$ cat src/rtl/thermo_code_gen.sv
// Binary-to-thermometer pattern generator: single direct codes via valid/ready, or a self-timed 0..WIDTH sweep.
// Optional BUBBLE_INJECT_EN adds bubble_en_i/bubble_pos_i to force one tap low, emulating a metastable delay-line bit.
module thermo_code_gen #(
    parameter int unsigned WIDTH       = 32,
    parameter int unsigned BIN_W       = 6,
    parameter int unsigned HOLD_CYCLES = 1
) (
    input  logic             clk,
    input  logic             rst_n,
    input  logic             start_i,
    input  logic             sweep_dn_i,
    input  logic             in_valid,
    output logic             in_ready,
    input  logic [BIN_W-1:0] in_code,
`ifdef BUBBLE_INJECT_EN
    input  logic             bubble_en_i,
    input  logic [BIN_W-1:0] bubble_pos_i,
`endif
    output logic [WIDTH-1:0] thermo_o,
    output logic             thermo_valid_o,
    output logic             busy_o,
    output logic             done_o,
    output logic             err_o
);

    localparam int unsigned      HOLD_W    = 8;
    localparam int unsigned      BIN_W1    = BIN_W + 1;
    localparam logic [BIN_W-1:0] CODE_MAX  = BIN_W'(WIDTH);
    localparam logic [HOLD_W-1:0] HOLD_LOAD = HOLD_W'(HOLD_CYCLES - 1);

    typedef enum logic [1:0] {
        IDLE   = 2'd0,
        DIRECT = 2'd1,
        SWEEP  = 2'd2,
        FIN    = 2'd3
    } state_t;

    state_t              state_q, state_d;
    logic [BIN_W-1:0]    code_q, code_d;
    logic [HOLD_W-1:0]   hold_q, hold_d;
    logic                dir_q, dir_d;
    logic [WIDTH-1:0]    word_d;
    logic                valid_d, busy_d, done_d, err_d;
    logic [BIN_W-1:0]    in_clamp, step_code;
    logic                last_code;
    logic                bub_en;
    logic [BIN_W-1:0]    bub_pos;

`ifdef BUBBLE_INJECT_EN
    assign bub_en  = bubble_en_i;
    assign bub_pos = bubble_pos_i;
`else
    assign bub_en  = 1'b0;
    assign bub_pos = '0;
`endif

    // Thermometer word with an optional single cleared tap strictly below the top one.
    function automatic logic [WIDTH-1:0] make_word(input logic [BIN_W-1:0] code,
                                                   input logic             b_en,
                                                   input logic [BIN_W-1:0] b_pos);
        logic [WIDTH-1:0] w;
        w = ~({WIDTH{1'b1}} << code);
        if (b_en && (({1'b0, b_pos} + BIN_W1'(1)) < {1'b0, code}))
            w = w & ~(WIDTH'(1) << b_pos);
        return w;
    endfunction

    // Held off in reset so the handshake only opens once the FSM is live.
    assign in_ready = rst_n & (state_q == IDLE) & ~start_i;

    always_comb begin
        state_d   = state_q;
        code_d    = code_q;
        hold_d    = hold_q;
        dir_d     = dir_q;
        word_d    = thermo_o;
        valid_d   = thermo_valid_o;
        done_d    = 1'b0;
        err_d     = 1'b0;
        in_clamp  = (in_code > CODE_MAX) ? CODE_MAX : in_code;
        step_code = dir_q ? (code_q - BIN_W'(1)) : (code_q + BIN_W'(1));
        last_code = dir_q ? (code_q == '0) : (code_q == CODE_MAX);

        unique case (state_q)
            IDLE: begin
                word_d  = '0;
                valid_d = 1'b0;
                if (start_i) begin
                    state_d = SWEEP;
                    dir_d   = sweep_dn_i;
                    code_d  = sweep_dn_i ? CODE_MAX : '0;
                    word_d  = make_word(code_d, bub_en, bub_pos);
                    valid_d = 1'b1;
                    hold_d  = HOLD_LOAD;
                end else if (in_valid && in_ready) begin
                    state_d = DIRECT;
                    code_d  = in_clamp;
                    word_d  = make_word(in_clamp, bub_en, bub_pos);
                    valid_d = 1'b1;
                    err_d   = (in_code > CODE_MAX);
                    hold_d  = HOLD_LOAD;
                end
            end
            DIRECT: begin
                if (hold_q == '0) begin
                    state_d = IDLE;
                    word_d  = '0;
                    valid_d = 1'b0;
                end else begin
                    hold_d = hold_q - HOLD_W'(1);
                end
            end
            SWEEP: begin
                if (hold_q != '0) begin
                    hold_d = hold_q - HOLD_W'(1);
                end else if (last_code) begin
                    state_d = FIN;
                    word_d  = '0;
                    valid_d = 1'b0;
                    done_d  = 1'b1;
                end else begin
                    code_d = step_code;
                    word_d = make_word(step_code, bub_en, bub_pos);
                    hold_d = HOLD_LOAD;
                end
            end
            FIN: begin
                state_d = IDLE;
                word_d  = '0;
                valid_d = 1'b0;
            end
            default: begin
                state_d = IDLE;
                word_d  = '0;
                valid_d = 1'b0;
            end
        endcase

        busy_d = (state_d != IDLE);
    end

    always_ff @(posedge clk or negedge rst_n) begin
        if (!rst_n) begin
            state_q        <= IDLE;
            code_q         <= '0;
            hold_q         <= '0;
            dir_q          <= 1'b0;
            thermo_o       <= '0;
            thermo_valid_o <= 1'b0;
            busy_o         <= 1'b0;
            done_o         <= 1'b0;
            err_o          <= 1'b0;
        end else begin
            state_q        <= state_d;
            code_q         <= code_d;
            hold_q         <= hold_d;
            dir_q          <= dir_d;
            thermo_o       <= word_d;
            thermo_valid_o <= valid_d;
            busy_o         <= busy_d;
            done_o         <= done_d;
            err_o          <= err_d;
        end
    end

endmodule
$ cat config.mk
export PLATFORM = ihp-sg13g2
export DESIGN_NAME = thermo_code_gen
export DESIGN_NICKNAME = d
export VERILOG_FILES = /design/src/rtl/thermo_code_gen.sv
export SDC_FILE = /design/constraint.sdc
export NUM_CORES = 1
export LEC_CHECK = 0
export ABC_AREA = 0
export ABC_CLOCK_PERIOD_IN_PS = 1400
export BUFFER_PORTS_ARGS = -buffer_cell sg13g2_buf_2
export CAP_MARGIN = 25
export CORE_UTILIZATION = 53
export CTS_CLUSTER_DIAMETER = 150
export DETAILED_ROUTE_END_ITERATION = 6
export GPL_TIMING_DRIVEN = 0
export PLACE_DENSITY = 0.75
export SLEW_MARGIN = 20
export SYNTH_ARGS = -nofsm -noshare
export SYNTH_HDL_FRONTEND = slang
export SYNTH_SLANG_ARGS = --single-unit
export TNS_END_PERCENT = 10
$ cat constraint.sdc
create_clock -name clk -period 1.4 [get_ports clk]
set_input_delay 0.07 -clock clk [delete_from_list [all_inputs] [get_ports clk]]
set_output_delay 0.07 -clock clk [all_outputs]
set_load 0.02 [all_outputs]
==> After elaboration in Yosys (flattened, before gate mapping) <==
Index checks and enable logic that the tools add are counted.
{ "classes": {"eq_ne": 11, "mux": 39, "reduce_logical": 13, "magnitude_cmp": 1, "n_shift": 3, "n_addsub": 3, "bitwise_logic": 6} }
{ "ops": {"columns": ["op", "n"], "rows": [
  ["$mux 32", 5],
  ["$pmux 32 s4", 1],
  ["$not 32->32", 3],
  ["$shl 32x6->32 const A", 3],
  ["$mux 6", 7],
  ["$mux 8", 5],
  ["$pmux 8 s3", 1],
  ["$mux 1", 12],
  ["$pmux 6 s2", 1],
  ["$mux 2", 5],
  ["$ne 2x2->1 const B", 5],
  ["$logic_not 8->1", 1],
  ["$pmux 2 s4", 1],
  ["$reduce_and 4->1", 2],
  ["$reduce_bool 8->1", 1],
  ["$sub 8x1->8 const B", 1],
  ["$add 6x1->6 const B", 1],
  ["$eq 6x6->1 const B", 1],
  ["$gt 6x6->1 const B", 1],
  ["$logic_not 6->1", 1],
  ["$sub 6x1->6 const B", 1],
  ["$eq 2x2->1 const B", 2],
  ["$pmux 1 s4", 1],
  ["$reduce_and 2->1", 2],
  ["10 further kinds", 12]
]} }
{ "word_totals": {"ff_bits": 53, "inputBits": 11, "word_cells": 85} }

==> Logic depth before layout (Yosys ltp) <==
Gate-level depths: netlist of the first run.
{ "logic_depth": {"word_depth": 8, "mapped_depth": 9} }

==> Worst setup path after synthesis of the first run <==
Ideal clock, no wire load.
{ "synth_path": {"path_type": "register to register", "from": "reg dir_q", "to": "reg thermo_o[25]", "required_ps": 1276, "arrival_time_ps": 1115, "path_stages_with_launch": 9, "setup_ps": 124, "setup_slack_ps": 161, "path_cell_list": "dfrbpq_1 > buf_8 > buf_8 > nor2b_2 > a22oi_1 > xor2_1 > nor4_2 > a221oi_1 > a21oi_1"} }
{ "synth_via": {"elab_chain_cells": 6, "word_cells_on_any_way": 7, "classes_between": "shift (1); mux (5); bitwise (1)"} }
{ "synth_rtl": {"columns": ["element", "line_no", "source"], "rows": [
  ["start: declaration", "41", "logic dir_q, dir_d;"],
  ["start signal: assignment", "157", "dir_q <= dir_d;"],
  ["$mux 6", "81", "step_code = dir_q ? (code_q - BIN_W'(1)) : (code_q + BIN_W'(1));"],
  ["$shl 32x6->32", "62", "w = ~({WIDTH{1'b1}} << code);"],
  ["$not 32->32", "62", null],
  ["$mux 32 *", "116", "end else if (last_code) begin"],
  ["$mux 32 *", "114", "if (hold_q != '0) begin"],
  ["$pmux 32 s4 *", "84", "unique case (state_q)"],
  ["end signal: assignment", "158", "thermo_o <= word_d;"],
  ["end: declaration", "19", "output logic [WIDTH-1:0] thermo_o,"]
]} }
Every way passes the cells marked *; elsewhere a longest branch is shown, timed or not. The select of a mux whose other input is x is not followed.
A chain may end at the register's enable or synchronous reset.

==> Worst setup path after layout of the first run <==
{ "layout_path": {"from": "reg dir_q", "to": "reg thermo_o[8]"} }
The elaborated chain is that of the path after synthesis.

==> results of run 1 <==
worst paths after layout:
| kind | startpoint | to | slack, ns | cells after the start |
|---|---|---|---|---|
| worst min-delay path | in_code[4] | code_q[4]$_DFFE_PN0P_ | 0.11 | 3 |
| worst max register to register | dir_q$_DFFE_PN0P_ | thermo_o[8]$_DFFE_PN0P_ | -0.08 | 10 |
| max in group asynchronous | rst_n | thermo_o[15]$_DFFE_PN0P_ | 0.49 | 5 |
| min in group asynchronous | rst_n | thermo_o[23]$_DFFE_PN0P_ | 0.22 | 2 |
| worst min register to register | thermo_o[15]$_DFFE_PN0P_ | thermo_o[15]$_DFFE_PN0P_ | 0.30 | 2 |
| worst max-delay path | dir_q$_DFFE_PN0P_ | thermo_o[8]$_DFFE_PN0P_ | -0.08 | 10 |
logic make-up (layout without fill, tap and decap cells):
kind of cell              Yosys count  after routing  share of synthesized area (%)
xor gates and xnor gates            9              9                          2.030
AOI/OAI and AO/OA                 149            149                          23.63
buffers and inverters              85            225                          9.811
and+or+nand+nor                   168            168                          23.63
DFF                                53             53                          40.34
muxes                               2              2                         0.5639
layer usage:
metal,track usage (%),wire [um],up-vias
Metal4,0.6322,2164,14
Metal1,-,-,1949
Metal3,16.26,7520,367
Metal2,27.10,8141,1944
Metal5,0,100,-
power breakdown:
group / internal, mW / total, mW / switching (mW)
logic: 1.90 / 4.27 / 2.37
registers: 2.90 / 3.14 / 0.242
clock network: 0.245 / 0.613 / 0.368
state kept, by name, indices dropped and copies added (netlist names):
register / cells
dir_q: 1
err_o: 1
code_q: 6
thermo_valid_o: 1
hold_q: 8
thermo_o: 32
done_o: 1
busy_o: 1
state_q: 2
layout make-up:
cell class | instances | area, um2 | share of cell area (%)
Inverter | 46 | 255.8 | 3.110
Clock buffer | 9 | 130.6 | 1.588
Buffer | 35 | 457.2 | 5.558
Timing Repair Buffer | 132 | 1374 | 16.70
Clock inverter | 3 | 16.33 | 0.1985
Sequential cell | 53 | 2609 | 31.72
Multi-Input combinational cell | 328 | 3384 | 41.13
worst max-delay path, cell delays in order (launching register included):
cell and delay, ns:
sg13g2_dfrbpq_1 0.20, sg13g2_buf_8 0.09, sg13g2_buf_16 0.07, sg13g2_buf_16 0.07
sg13g2_nor2b_2 0.08, sg13g2_a22oi_1 0.15, sg13g2_xor2_1 0.14, sg13g2_buf_1 0.12
sg13g2_nor2_2 0.18, sg13g2_a22oi_1 0.14, sg13g2_a22oi_1 0.10
placed cells by master, fill, tap and decap left out, types with 2 or more instances in the layout:
cell type / synthesis / layout
sg13g2_a21oi_1: 46 / 42
sg13g2_dfrbpq_2: 0 / 7
sg13g2_or2_1: 9 / 9
sg13g2_or4_1: 2 / 2
sg13g2_a221oi_1: 9 / 9
sg13g2_nand4_1: 4 / 4
sg13g2_a21oi_2: 0 / 4
sg13g2_mux2_1: 2 / 2
sg13g2_nor4_1: 8 / 3
sg13g2_buf_4: 4 / 22
sg13g2_nor2b_2: 2 / 3
sg13g2_buf_1: 21 / 73
sg13g2_nor3_1: 21 / 14
sg13g2_nand3b_1: 2 / 2
sg13g2_dfrbpq_1: 53 / 46
sg13g2_buf_8: 3 / 16
sg13g2_a22oi_1: 47 / 47
sg13g2_inv_1: 46 / 48
sg13g2_and2_1: 12 / 12
sg13g2_o21ai_1: 37 / 37
sg13g2_nor2_1: 43 / 35
sg13g2_nand2b_1: 12 / 12
sg13g2_nor3_2: 3 / 10
sg13g2_buf_16: 0 / 4
sg13g2_nand3_1: 12 / 12
sg13g2_nand2_1: 25 / 21
sg13g2_xnor2_1: 5 / 5
sg13g2_nor4_2: 2 / 7
sg13g2_nor2_2: 0 / 8
sg13g2_nor2b_1: 5 / 4
sg13g2_nand2_2: 1 / 5
sg13g2_xor2_1: 4 / 4
sg13g2_a21o_1: 10 / 10
sg13g2_buf_2: 11 / 61
sg13g2_and4_1: 2 / 2
repair_timing:
action | CTS | global route
hold buffers | 0 | 0
setup buffers | 25 | 30
gates resized for setup | 63 | 45
pin swaps | 28 | 44
setup endpoints to repair | 46 | 45
metrics by stage:
| stage | setup TNS (ns) | cells |
|---|---|---|
| after floorplan | 0 | 466 |
| after global placement | -6.507 | 510 |
| after detailed placement | -10.87 | 546 |
| after CTS | 0 | 582 |
| after global routing | -2.622 | 606 |
| final | -0.7435 | 606 |
Yosys cell counts (all sizes together):
library cell	n
a21o	10
a21oi	46
a221oi	9
a22oi	47
and2	12
and3	2
and4	2
buf	39
dfrbpq	53
inv	46
mux2	2
nand2	26
nand2b	13
nand3	12
nand3b	2
nand4	4
nor2	43
nor2b	7
nor3	24
nor4	10
o21ai	37
or2	9
or4	2
xnor2	5
xor2	4
==> impl_metrics.json, run 1 <==
{
  "outcome": "finished with violations",
  "violations": "negative setup slack",
  "cts-root-buf": "sg13g2_buf_4",
  "h-tree-depth": 3,
  "post_dp_cell_area_mm2": 0.007098,
  "path_clk_slew_ns": 0.07,
  "vias_in_the_first_global_route": 3929,
  "maxSlewViolCount": 0,
  "peakVddDrop_mv": 11.31,
  "dieWidth_um": 145.2,
  "final.period_utilization_pct": 105.8,
  "top_level_ports": 48,
  "nFillCells": 551,
  "totalPowerFinal_mw": 8.023,
  "grt_start_max_net_pins": 9,
  "yosysWarnings": 1,
  "cts_buffer_depth": 2,
  "yosys_register_bits": 53,
  "power_density_of_the_placed_cells_mw_per_mm2": 975.2,
  "clock_sink_count": 53,
  "dr.pass1.iters": 5,
  "max_slew_margin_pct": 84.62,
  "critPathArrivalTime_ns": 1.59,
  "num_vias": 4274,
  "cap_viol_max_count": 0,
  "finalHoldViolCount": 0,
  "port_buffers": 44,
  "seq_area_frac_synth_pct": 40.34,
  "start_kind": "flip-flop",
  "well_tap_count": 0,
  "synth_largest_area_cell": "sg13g2_dfrbpq_1",
  "postSynthAreaPerCell_um2": 13.81,
  "yosysUniqueCellTypes": 34,
  "die_h_um": 145.2,
  "postSynthNetCount": 477,
  "drv_fanout": 0,
  "endpoint_kind": "flip-flop",
  "post-route-cell-area_mm2": 0.008226,
  "max_clk_rate_mhz": 675.2,
  "syn2layout_area_growth_pct": 27.79,
  "synth.top_cells.by_area": "sg13g2_dfrbpq_1 (40%), sg13g2_a22oi_1 (7.9%), sg13g2_a21oi_1 (6.5%)",
  "gp_routability_congestion": 0.5110,
  "initialDrtViolationCount": 412,
  "core_area_mm2": 0.01163,
  "grt_antenna_before_repair": 0,
  "post_route_cells_drive_above_1_share_pct": 24.75,
  "critPathMaxFanout": 7,
  "setup_viol": 24,
  "rows": 28,
  "grt_pass1_wl_um": 25940,
  "unrepaired_setup_endpoints_after_global_routing": "yes",
  "clock-skew-final_ns": 0.01934,
  "final_net_count": 616,
  "synthesis.instances": 466,
  "worst_setup_margin_ns": -0.08094,
  "yosys.area.top_type_share_pct": 40.34,
  "max_slew.worst_pin.slew_ns": 0.3855,
  "dpl.hpwl_um": 12360,
  "initial_core_util_pct": 55.33,
  "worst_hold_slack_ns": 0.1066,
  "antenna_cells_inserted": 0,
  "crit_type": "reg -> reg",
  "post-route-util_pct": 70.71,
  "summed_instance_area_of_the_synthesized_netlist_mm2": 0.006437,
  "avgViaCountPerCell": 7.053,
  "worst-endpoint-required_ns": 1.51,
  "fp.dieArea_mm2": 0.02109,
  "grt.total_usage_pct": 10.64,
  "cts_buffers": 9,
  "routed_wl_um": 17930,
  "clock_latency_ns": 0.25,
  "finalWorstPathRequiredPeriod_ns": 1.481,
  "remaining_drc_errors": 0,
  "grt_overflow_total": 0,
  "hp-class": "in -> reg",
  "leakagePower_nw": 272.1,
  "detail_route.wl_per_cell_um": 29.58,
  "final_antenna_net_count": 0,
  "cts_tree": "built",
  "placement_stage_worst_setup_slack_ns": -0.3720
}
(Power assumes the default switching activity.)
==> run 2: changes to the inputs <==
--- a/config.mk
+++ b/config.mk
@@ -5,9 +5,8 @@
 export SDC_FILE = /design/constraint.sdc
 export NUM_CORES = 1
 export LEC_CHECK = 0
-export ABC_AREA = 0
 export ABC_CLOCK_PERIOD_IN_PS = 1400
-export BUFFER_PORTS_ARGS = -buffer_cell sg13g2_buf_2
+export BUFFER_PORTS_ARGS = -buffer_cell sg13g2_buf_4
 export CAP_MARGIN = 25
 export CORE_UTILIZATION = 53
 export CTS_CLUSTER_DIAMETER = 150
==> impl_metrics.json, run 2 (synthesis results as in run 1) <==
{
  "registers.top_by_ff_count": "thermo_o",
  "wire_length_on_metal2_um": 8116,
  "fp.dieArea_mm2": 0.02109,
  "detail_route.wl_per_cell_um": 28.70,
  "crit-reg2reg-launch": "code_q[2]$_DFFE_PN0P_",
  "dr_wl_metal3_um": 7167,
  "grt_overflow_total": 0,
  "maxSlewViolCount": 0,
  "power_density_of_the_placed_cells_mw_per_mm2": 959.4,
  "rows": 28,
  "top_level_ports": 48,
  "well_tap_count": 0,
  "avgViaCountPerCell": 6.960,
  "grt.total_usage_pct": 10.71,
  "final.period_utilization_pct": 106.0,
  "placement_stage_worst_setup_slack_ns": -0.3855,
  "finalWorstPathRequiredPeriod_ns": 1.484,
  "dr.pass1.iters": 5,
  "dpl.hpwl_um": 12390,
  "dieWidth_um": 145.2,
  "port_buffers": 44,
  "num_vias": 4169,
  "outcome": "finished with violations",
  "reg.largest.list": "thermo_o (32), hold_q (8), code_q (6)",
  "clock-skew-final_ns": 0.009277,
  "violations": "negative setup slack",
  "cts_tree": "built",
  "post_dp_cell_area_mm2": 0.007337,
  "clock_sink_count": 53,
  "die_h_um": 145.2,
  "grt_antenna_before_repair": 0,
  "largest_register_ffs": 32,
  "worst-endpoint-required_ns": 1.52,
  "max_slew_margin_pct": 86.56,
  "peakVddDrop_mv": 7.199,
  "cts_buffers": 9,
  "cts-root-buf": "sg13g2_buf_4",
  "drv_fanout": 0,
  "numPlacedInstances": 546,
  "critPathArrivalTime_ns": 1.60,
  "remaining_drc_errors": 0,
  "routed_wl_um": 17190,
  "max_clk_rate_mhz": 673.9,
  "finalHoldViolCount": 0,
  "multi_input_comb_area_mm2": 0.003386,
  "vias_in_the_first_global_route": 3940,
  "nFillCells": 523,
  "grt_pass1_wl_um": 26190,
  "cap_viol_max_count": 0,
  "worst_hold_slack_ns": 0.09791,
  "cts_buffer_depth": 2,
  "finish.cell_count_without_fillers": 599,
  "tns_ns": -0.6886,
  "core_area_mm2": 0.01163,
  "grt_start_max_net_pins": 9,
  "seq_area_mm2": 0.002605,
  "initialDrtViolationCount": 371,
  "setup_viol": 21,
  "cts_hold_buffers": 0,
  "clock_latency_ns": 0.24,
  "post-route-util_pct": 72.10,
  "final_net_count": 609,
  "unrepaired_setup_endpoints_after_global_routing": "yes",
  "mostFrequentLayoutCell": "sg13g2_buf_4",
  "post-route-cell-area_mm2": 0.008388,
  "endpoint_kind": "flip-flop",
  "worst_setup_margin_ns": -0.08396,
  "metal4_wire_length_um": 1789,
  "max_slew.worst_pin.slew_ns": 0.3371,
  "totalPowerFinal_mw": 8.047,
  "worst_setup_path_startpoint": "code_q[2]$_DFFE_PN0P_",
  "antenna_cells_inserted": 0,
  "final_antenna_net_count": 0,
  "crit_type": "reg -> reg",
  "leading_cell_types_in_the_layout_fill_and_taps_excluded": "sg13g2_buf_4 (66), sg13g2_buf_1 (64), sg13g2_inv_1 (48), sg13g2_dfrbpq_1 (48), sg13g2_a22oi_1 (47)",
  "initial_core_util_pct": 55.33,
  "gp_routability_congestion": 0.5142,
  "start_kind": "flip-flop",
  "hp-class": "in -> reg",
  "path_clk_slew_ns": 0.05,
  "syn2layout_area_growth_pct": 30.30,
  "h-tree-depth": 3,
  "critPathMaxFanout": 8,
  "leakagePower_nw": 270.5,
  "holdCritStartpoint": "in_code[4]",
  "post_route_cells_drive_above_1_share_pct": 25.54
}
run 2: cell types whose count changed in the layout (fill, tap and decap cells not counted), sizes merged:
| cell | before | now |
|---|---|---|
| buf | 176 | 169 |
run 2: layout make-up:
class,instances,share of cell area [%]
Clock inverter,3,0.1947
Timing Repair Buffer,123,18.36
Clock buffer,9,1.557
Sequential cell,53,31.06
Inverter,46,3.050
Multi-Input combinational cell,328,40.36
Buffer,37,5.408
run 2: power breakdown:
group	total [mW]	switching [mW]	internal, mW
logic	4.31	2.29	2.03
registers	3.15	0.254	2.90
clock network	0.585	0.341	0.244
run 2: worst paths after layout:
path / slack, ns / to / depth (start not counted)
max: -0.08 / thermo_o[21]$_DFFE_PN0P_ / 9
min: 0.1 / code_q[4]$_DFFE_PN0P_ / 3
max reg2reg: -0.08 / thermo_o[21]$_DFFE_PN0P_ / 9
min reg2reg: 0.31 / thermo_o[29]$_DFFE_PN0P_ / 2
max in group asynchronous: 0.63 / thermo_o[10]$_DFFE_PN0P_ / 4
min in group asynchronous: 0.34 / thermo_o[14]$_DFFE_PN0P_ / 3
run 2: repair_timing:
| action | CTS | global route |
|---|---|---|
| gates cloned | 0 | 0 |
| gates resized for setup | 55 | 54 |
| setup buffers | 30 | 15 |
| setup endpoints to repair | 45 | 39 |
| pin swaps | 25 | 31 |
run 2: layer usage:
layer / vias up / track usage [%] / part of all wire, %
Metal5: - / 0 / 0.70
Metal4: 20 / 1.068 / 10
Metal3: 294 / 16.15 / 42
Metal2: 1920 / 27.12 / 47
Metal1: 1935 / - / -
run 2: worst max-delay path, stage by stage (launching register included):
cell and delay [ns]:
sg13g2_dfrbpq_1 0.19, sg13g2_buf_8 0.08, sg13g2_buf_16 0.07, sg13g2_nand2b_2 0.10, sg13g2_or4_1 0.26, sg13g2_buf_2 0.11
sg13g2_a21oi_2 0.11, sg13g2_nor2_2 0.10, sg13g2_a221oi_1 0.23, sg13g2_a21oi_1 0.11
==> run 3: changes to the inputs <==
--- a/config.mk
+++ b/config.mk
@@ -8,6 +8,7 @@
 export ABC_CLOCK_PERIOD_IN_PS = 1400
 export BUFFER_PORTS_ARGS = -buffer_cell sg13g2_buf_4
 export CAP_MARGIN = 25
+export CORE_MARGIN = 22
 export CORE_UTILIZATION = 53
 export CTS_CLUSTER_DIAMETER = 150
 export DETAILED_ROUTE_END_ITERATION = 6
==> impl_metrics.json, run 3 (synthesis results as in run 1) <==
{
  "reg.largest.list": "thermo_o (32), hold_q (8), code_q (6)",
  "hp-class": "in -> reg",
  "fp.dieArea_mm2": 0.02378,
  "post_route_cells_drive_above_1_share_pct": 25.57,
  "start_kind": "flip-flop",
  "cap_viol_max_count": 0,
  "endpoint_kind": "flip-flop",
  "max_slew_margin_pct": 85.19,
  "nFillCells": 506,
  "final_antenna_net_count": 0,
  "crit_type": "reg -> reg",
  "largest_register_ffs": 32,
  "vias_in_the_first_global_route": 4023,
  "switchingPower_mw": 3.008,
  "cts_hold_buffers": 0,
  "post-route-util_pct": 73.64,
  "placement_stage_worst_setup_slack_ns": -0.3940,
  "grt_start_max_net_pins": 9,
  "leakagePower_nw": 263.1,
  "maxSlewViolCount": 0,
  "path_clk_slew_ns": 0.05,
  "h-tree-depth": 3,
  "critPathMaxFanout": 4,
  "clock-skew-final_ns": 0.009922,
  "unrepaired_setup_endpoints_after_global_routing": "yes",
  "grt_antenna_before_repair": 0,
  "grt.total_usage_pct": 9.607,
  "cts_buffers": 9,
  "power_density_of_the_placed_cells_mw_per_mm2": 960.1,
  "rows": 28,
  "die_h_um": 154.2,
  "mostFrequentLayoutCell": "sg13g2_buf_1",
  "max_clk_rate_mhz": 696.5,
  "gp_routability_congestion": 0.5429,
  "clock_latency_ns": 0.24,
  "combinational_power_share_pct": 54.0,
  "num_vias": 4364,
  "violations": "negative setup slack",
  "drv_fanout": 0,
  "clock_sink_count": 53,
  "peakVddDrop_mv": 21.61,
  "remaining_drc_errors": 0,
  "post-route-cell-area_mm2": 0.008568,
  "reg2reg_depth": 9,
  "antenna_cells_inserted": 0,
  "grt_overflow_total": 0,
  "dieWidth_um": 154.2,
  "cts-root-buf": "sg13g2_buf_4",
  "list_of_cells_traversed_by_the_critical_path": "buf_1 > nand3b_1 > nand2b_1 > and3_2 > nor4_2 > buf_2 > buf_1 > nand2_1 > a22oi_1",
  "finalWorstPathRequiredPeriod_ns": 1.436,
  "cp_slowest_cell": "sg13g2_dfrbpq_2",
  "well_tap_count": 0,
  "p_int_mw": 5.218,
  "initialDrtViolationCount": 463,
  "critPathArrivalTime_ns": 1.55,
  "final.period_utilization_pct": 102.6,
  "timing.critical_path.mode_cell": "sg13g2_buf_1",
  "grt_pass1_wl_um": 26170,
  "avgViaCountPerCell": 7.061,
  "max_slew.worst_pin.slew_ns": 0.3714,
  "syn2layout_area_growth_pct": 33.09,
  "cts_buffer_depth": 2,
  "cts_tree": "built",
  "worst-endpoint-required_ns": 1.51,
  "setup_viol": 7,
  "routed_wl_um": 18680,
  "registers.top_by_ff_count": "thermo_o",
  "outcome": "finished with violations",
  "hold_depth": 3,
  "initial_core_util_pct": 55.33,
  "dr.pass1.iters": 5,
  "core_area_mm2": 0.01163,
  "final_net_count": 628,
  "swShare_pct": 36.56,
  "worst_setup_margin_ns": -0.03578,
  "dpl.hpwl_um": 12550,
  "detail_route.wl_per_cell_um": 30.23,
  "cpPeakStageDelay_ns": 0.22,
  "finalHoldViolCount": 0,
  "top_level_ports": 48,
  "sequential_cell_fraction_of_total_power_pct": 38.9,
  "post_dp_cell_area_mm2": 0.007337,
  "pwr-share-clk_pct": 7.1,
  "leading_cell_types_in_the_layout_fill_and_taps_excluded": "sg13g2_buf_1 (88), sg13g2_buf_4 (63), sg13g2_inv_1 (47), sg13g2_a22oi_1 (47), sg13g2_dfrbpq_1 (43)",
  "port_buffers": 44
}
-- run 3: changes by cell type in the layout (fill, tap and decap cells not counted), moves of 2 or more --
cell,previous run,this run
sg13g2_buf_4,66,63
sg13g2_nor2_1,36,33
sg13g2_dfrbpq_1,48,43
sg13g2_buf_8,19,13
sg13g2_buf_16,2,5
sg13g2_nor4_1,4,2
sg13g2_buf_1,64,88
sg13g2_nor4_2,6,8
sg13g2_nor2_2,7,10
sg13g2_dfrbpq_2,5,10
-- run 3: path summary, 6_finish.rpt --
kind | end | slack (ns) | from
max | thermo_o[26]$_DFFE_PN0P_ | -0.04 | code_q[1]$_DFFE_PN0P_
min | code_q[4]$_DFFE_PN0P_ | 0.1 | in_code[4]
max reg2reg | thermo_o[26]$_DFFE_PN0P_ | -0.04 | code_q[1]$_DFFE_PN0P_
min reg2reg | thermo_valid_o$_DFFE_PN0P_ | 0.30 | thermo_valid_o$_DFFE_PN0P_
max in group asynchronous | thermo_o[15]$_DFFE_PN0P_ | 0.62 | rst_n
min in group asynchronous | thermo_o[14]$_DFFE_PN0P_ | 0.37 | rst_n
-- run 3: routing by layer --
metal / track usage [%] / routed length, um / vias to the layer above
Metal5: 0 / 131 / -
Metal4: 0.8519 / 2335 / 15
Metal3: 14.52 / 7676 / 373
Metal2: 24.30 / 8537 / 1992
Metal1: - / - / 1984
-- run 3: per-stage QoR --
| step | total power [mW] | TNS [ns] | hold slack [ns] | cells |
|---|---|---|---|---|
| after floorplan | 5.236 | 0 | 0.1670 | 466 |
| after global placement | 6.381 | -0.3409 | 0.2901 | 510 |
| after detailed placement | 6.580 | -11.04 | 0.2841 | 546 |
| after CTS | 7.539 | -0.00007772 | 0.09856 | 588 |
| after global routing | 8.613 | -0.9417 | 0.09526 | 618 |
| final | 8.226 | -0.1058 | 0.09980 | 618 |
-- run 3: power groups by stage --
stage | Combinational, mW | Sequential [mW] | Clock (mW)
6_report | 4.44 | 3.20 | 0.584
3_3_place_gp | 3.25 | 3.13 | 0
5_1_grt | 4.72 | 3.25 | 0.650
3_5_place_dp | 3.43 | 3.15 | 0
4_1_cts | 3.76 | 3.18 | 0.605
2_1_floorplan | 1.90 | 3.34 | 0
-- run 3: cell type report --
| class | instances | area, um2 | share of cell area, % |
|---|---|---|---|
| plain buffers | 33 | 410.1 | 4.786 |
| clock buffers | 9 | 130.6 | 1.525 |
| flip-flops and latches | 53 | 2615 | 30.52 |
| multi-input cells | 328 | 3420 | 39.92 |
| repair buffers | 146 | 1718 | 20.06 |
| inverters | 46 | 257.6 | 3.007 |
| clock inverters | 3 | 16.33 | 0.1906 |
-- run 3: repair_timing --
| item | in CTS | in global routing |
|---|---|---|
| setup endpoints to repair | 45 | 43 |
| setup buffers | 34 | 37 |
| resized for setup | 67 | 51 |
| pin swaps | 28 | 37 |
| cloned | 0 | 0 |
-- run 3: worst max-delay path, delay by kind of cell (launching register included) --
family	cells	cell delay (ns)
buffers and inverters	3	0.31
flip-flops	1	0.22
AO/OA/AOI/OAI	1	0.07
AND/OR/NAND/NOR	5	0.72
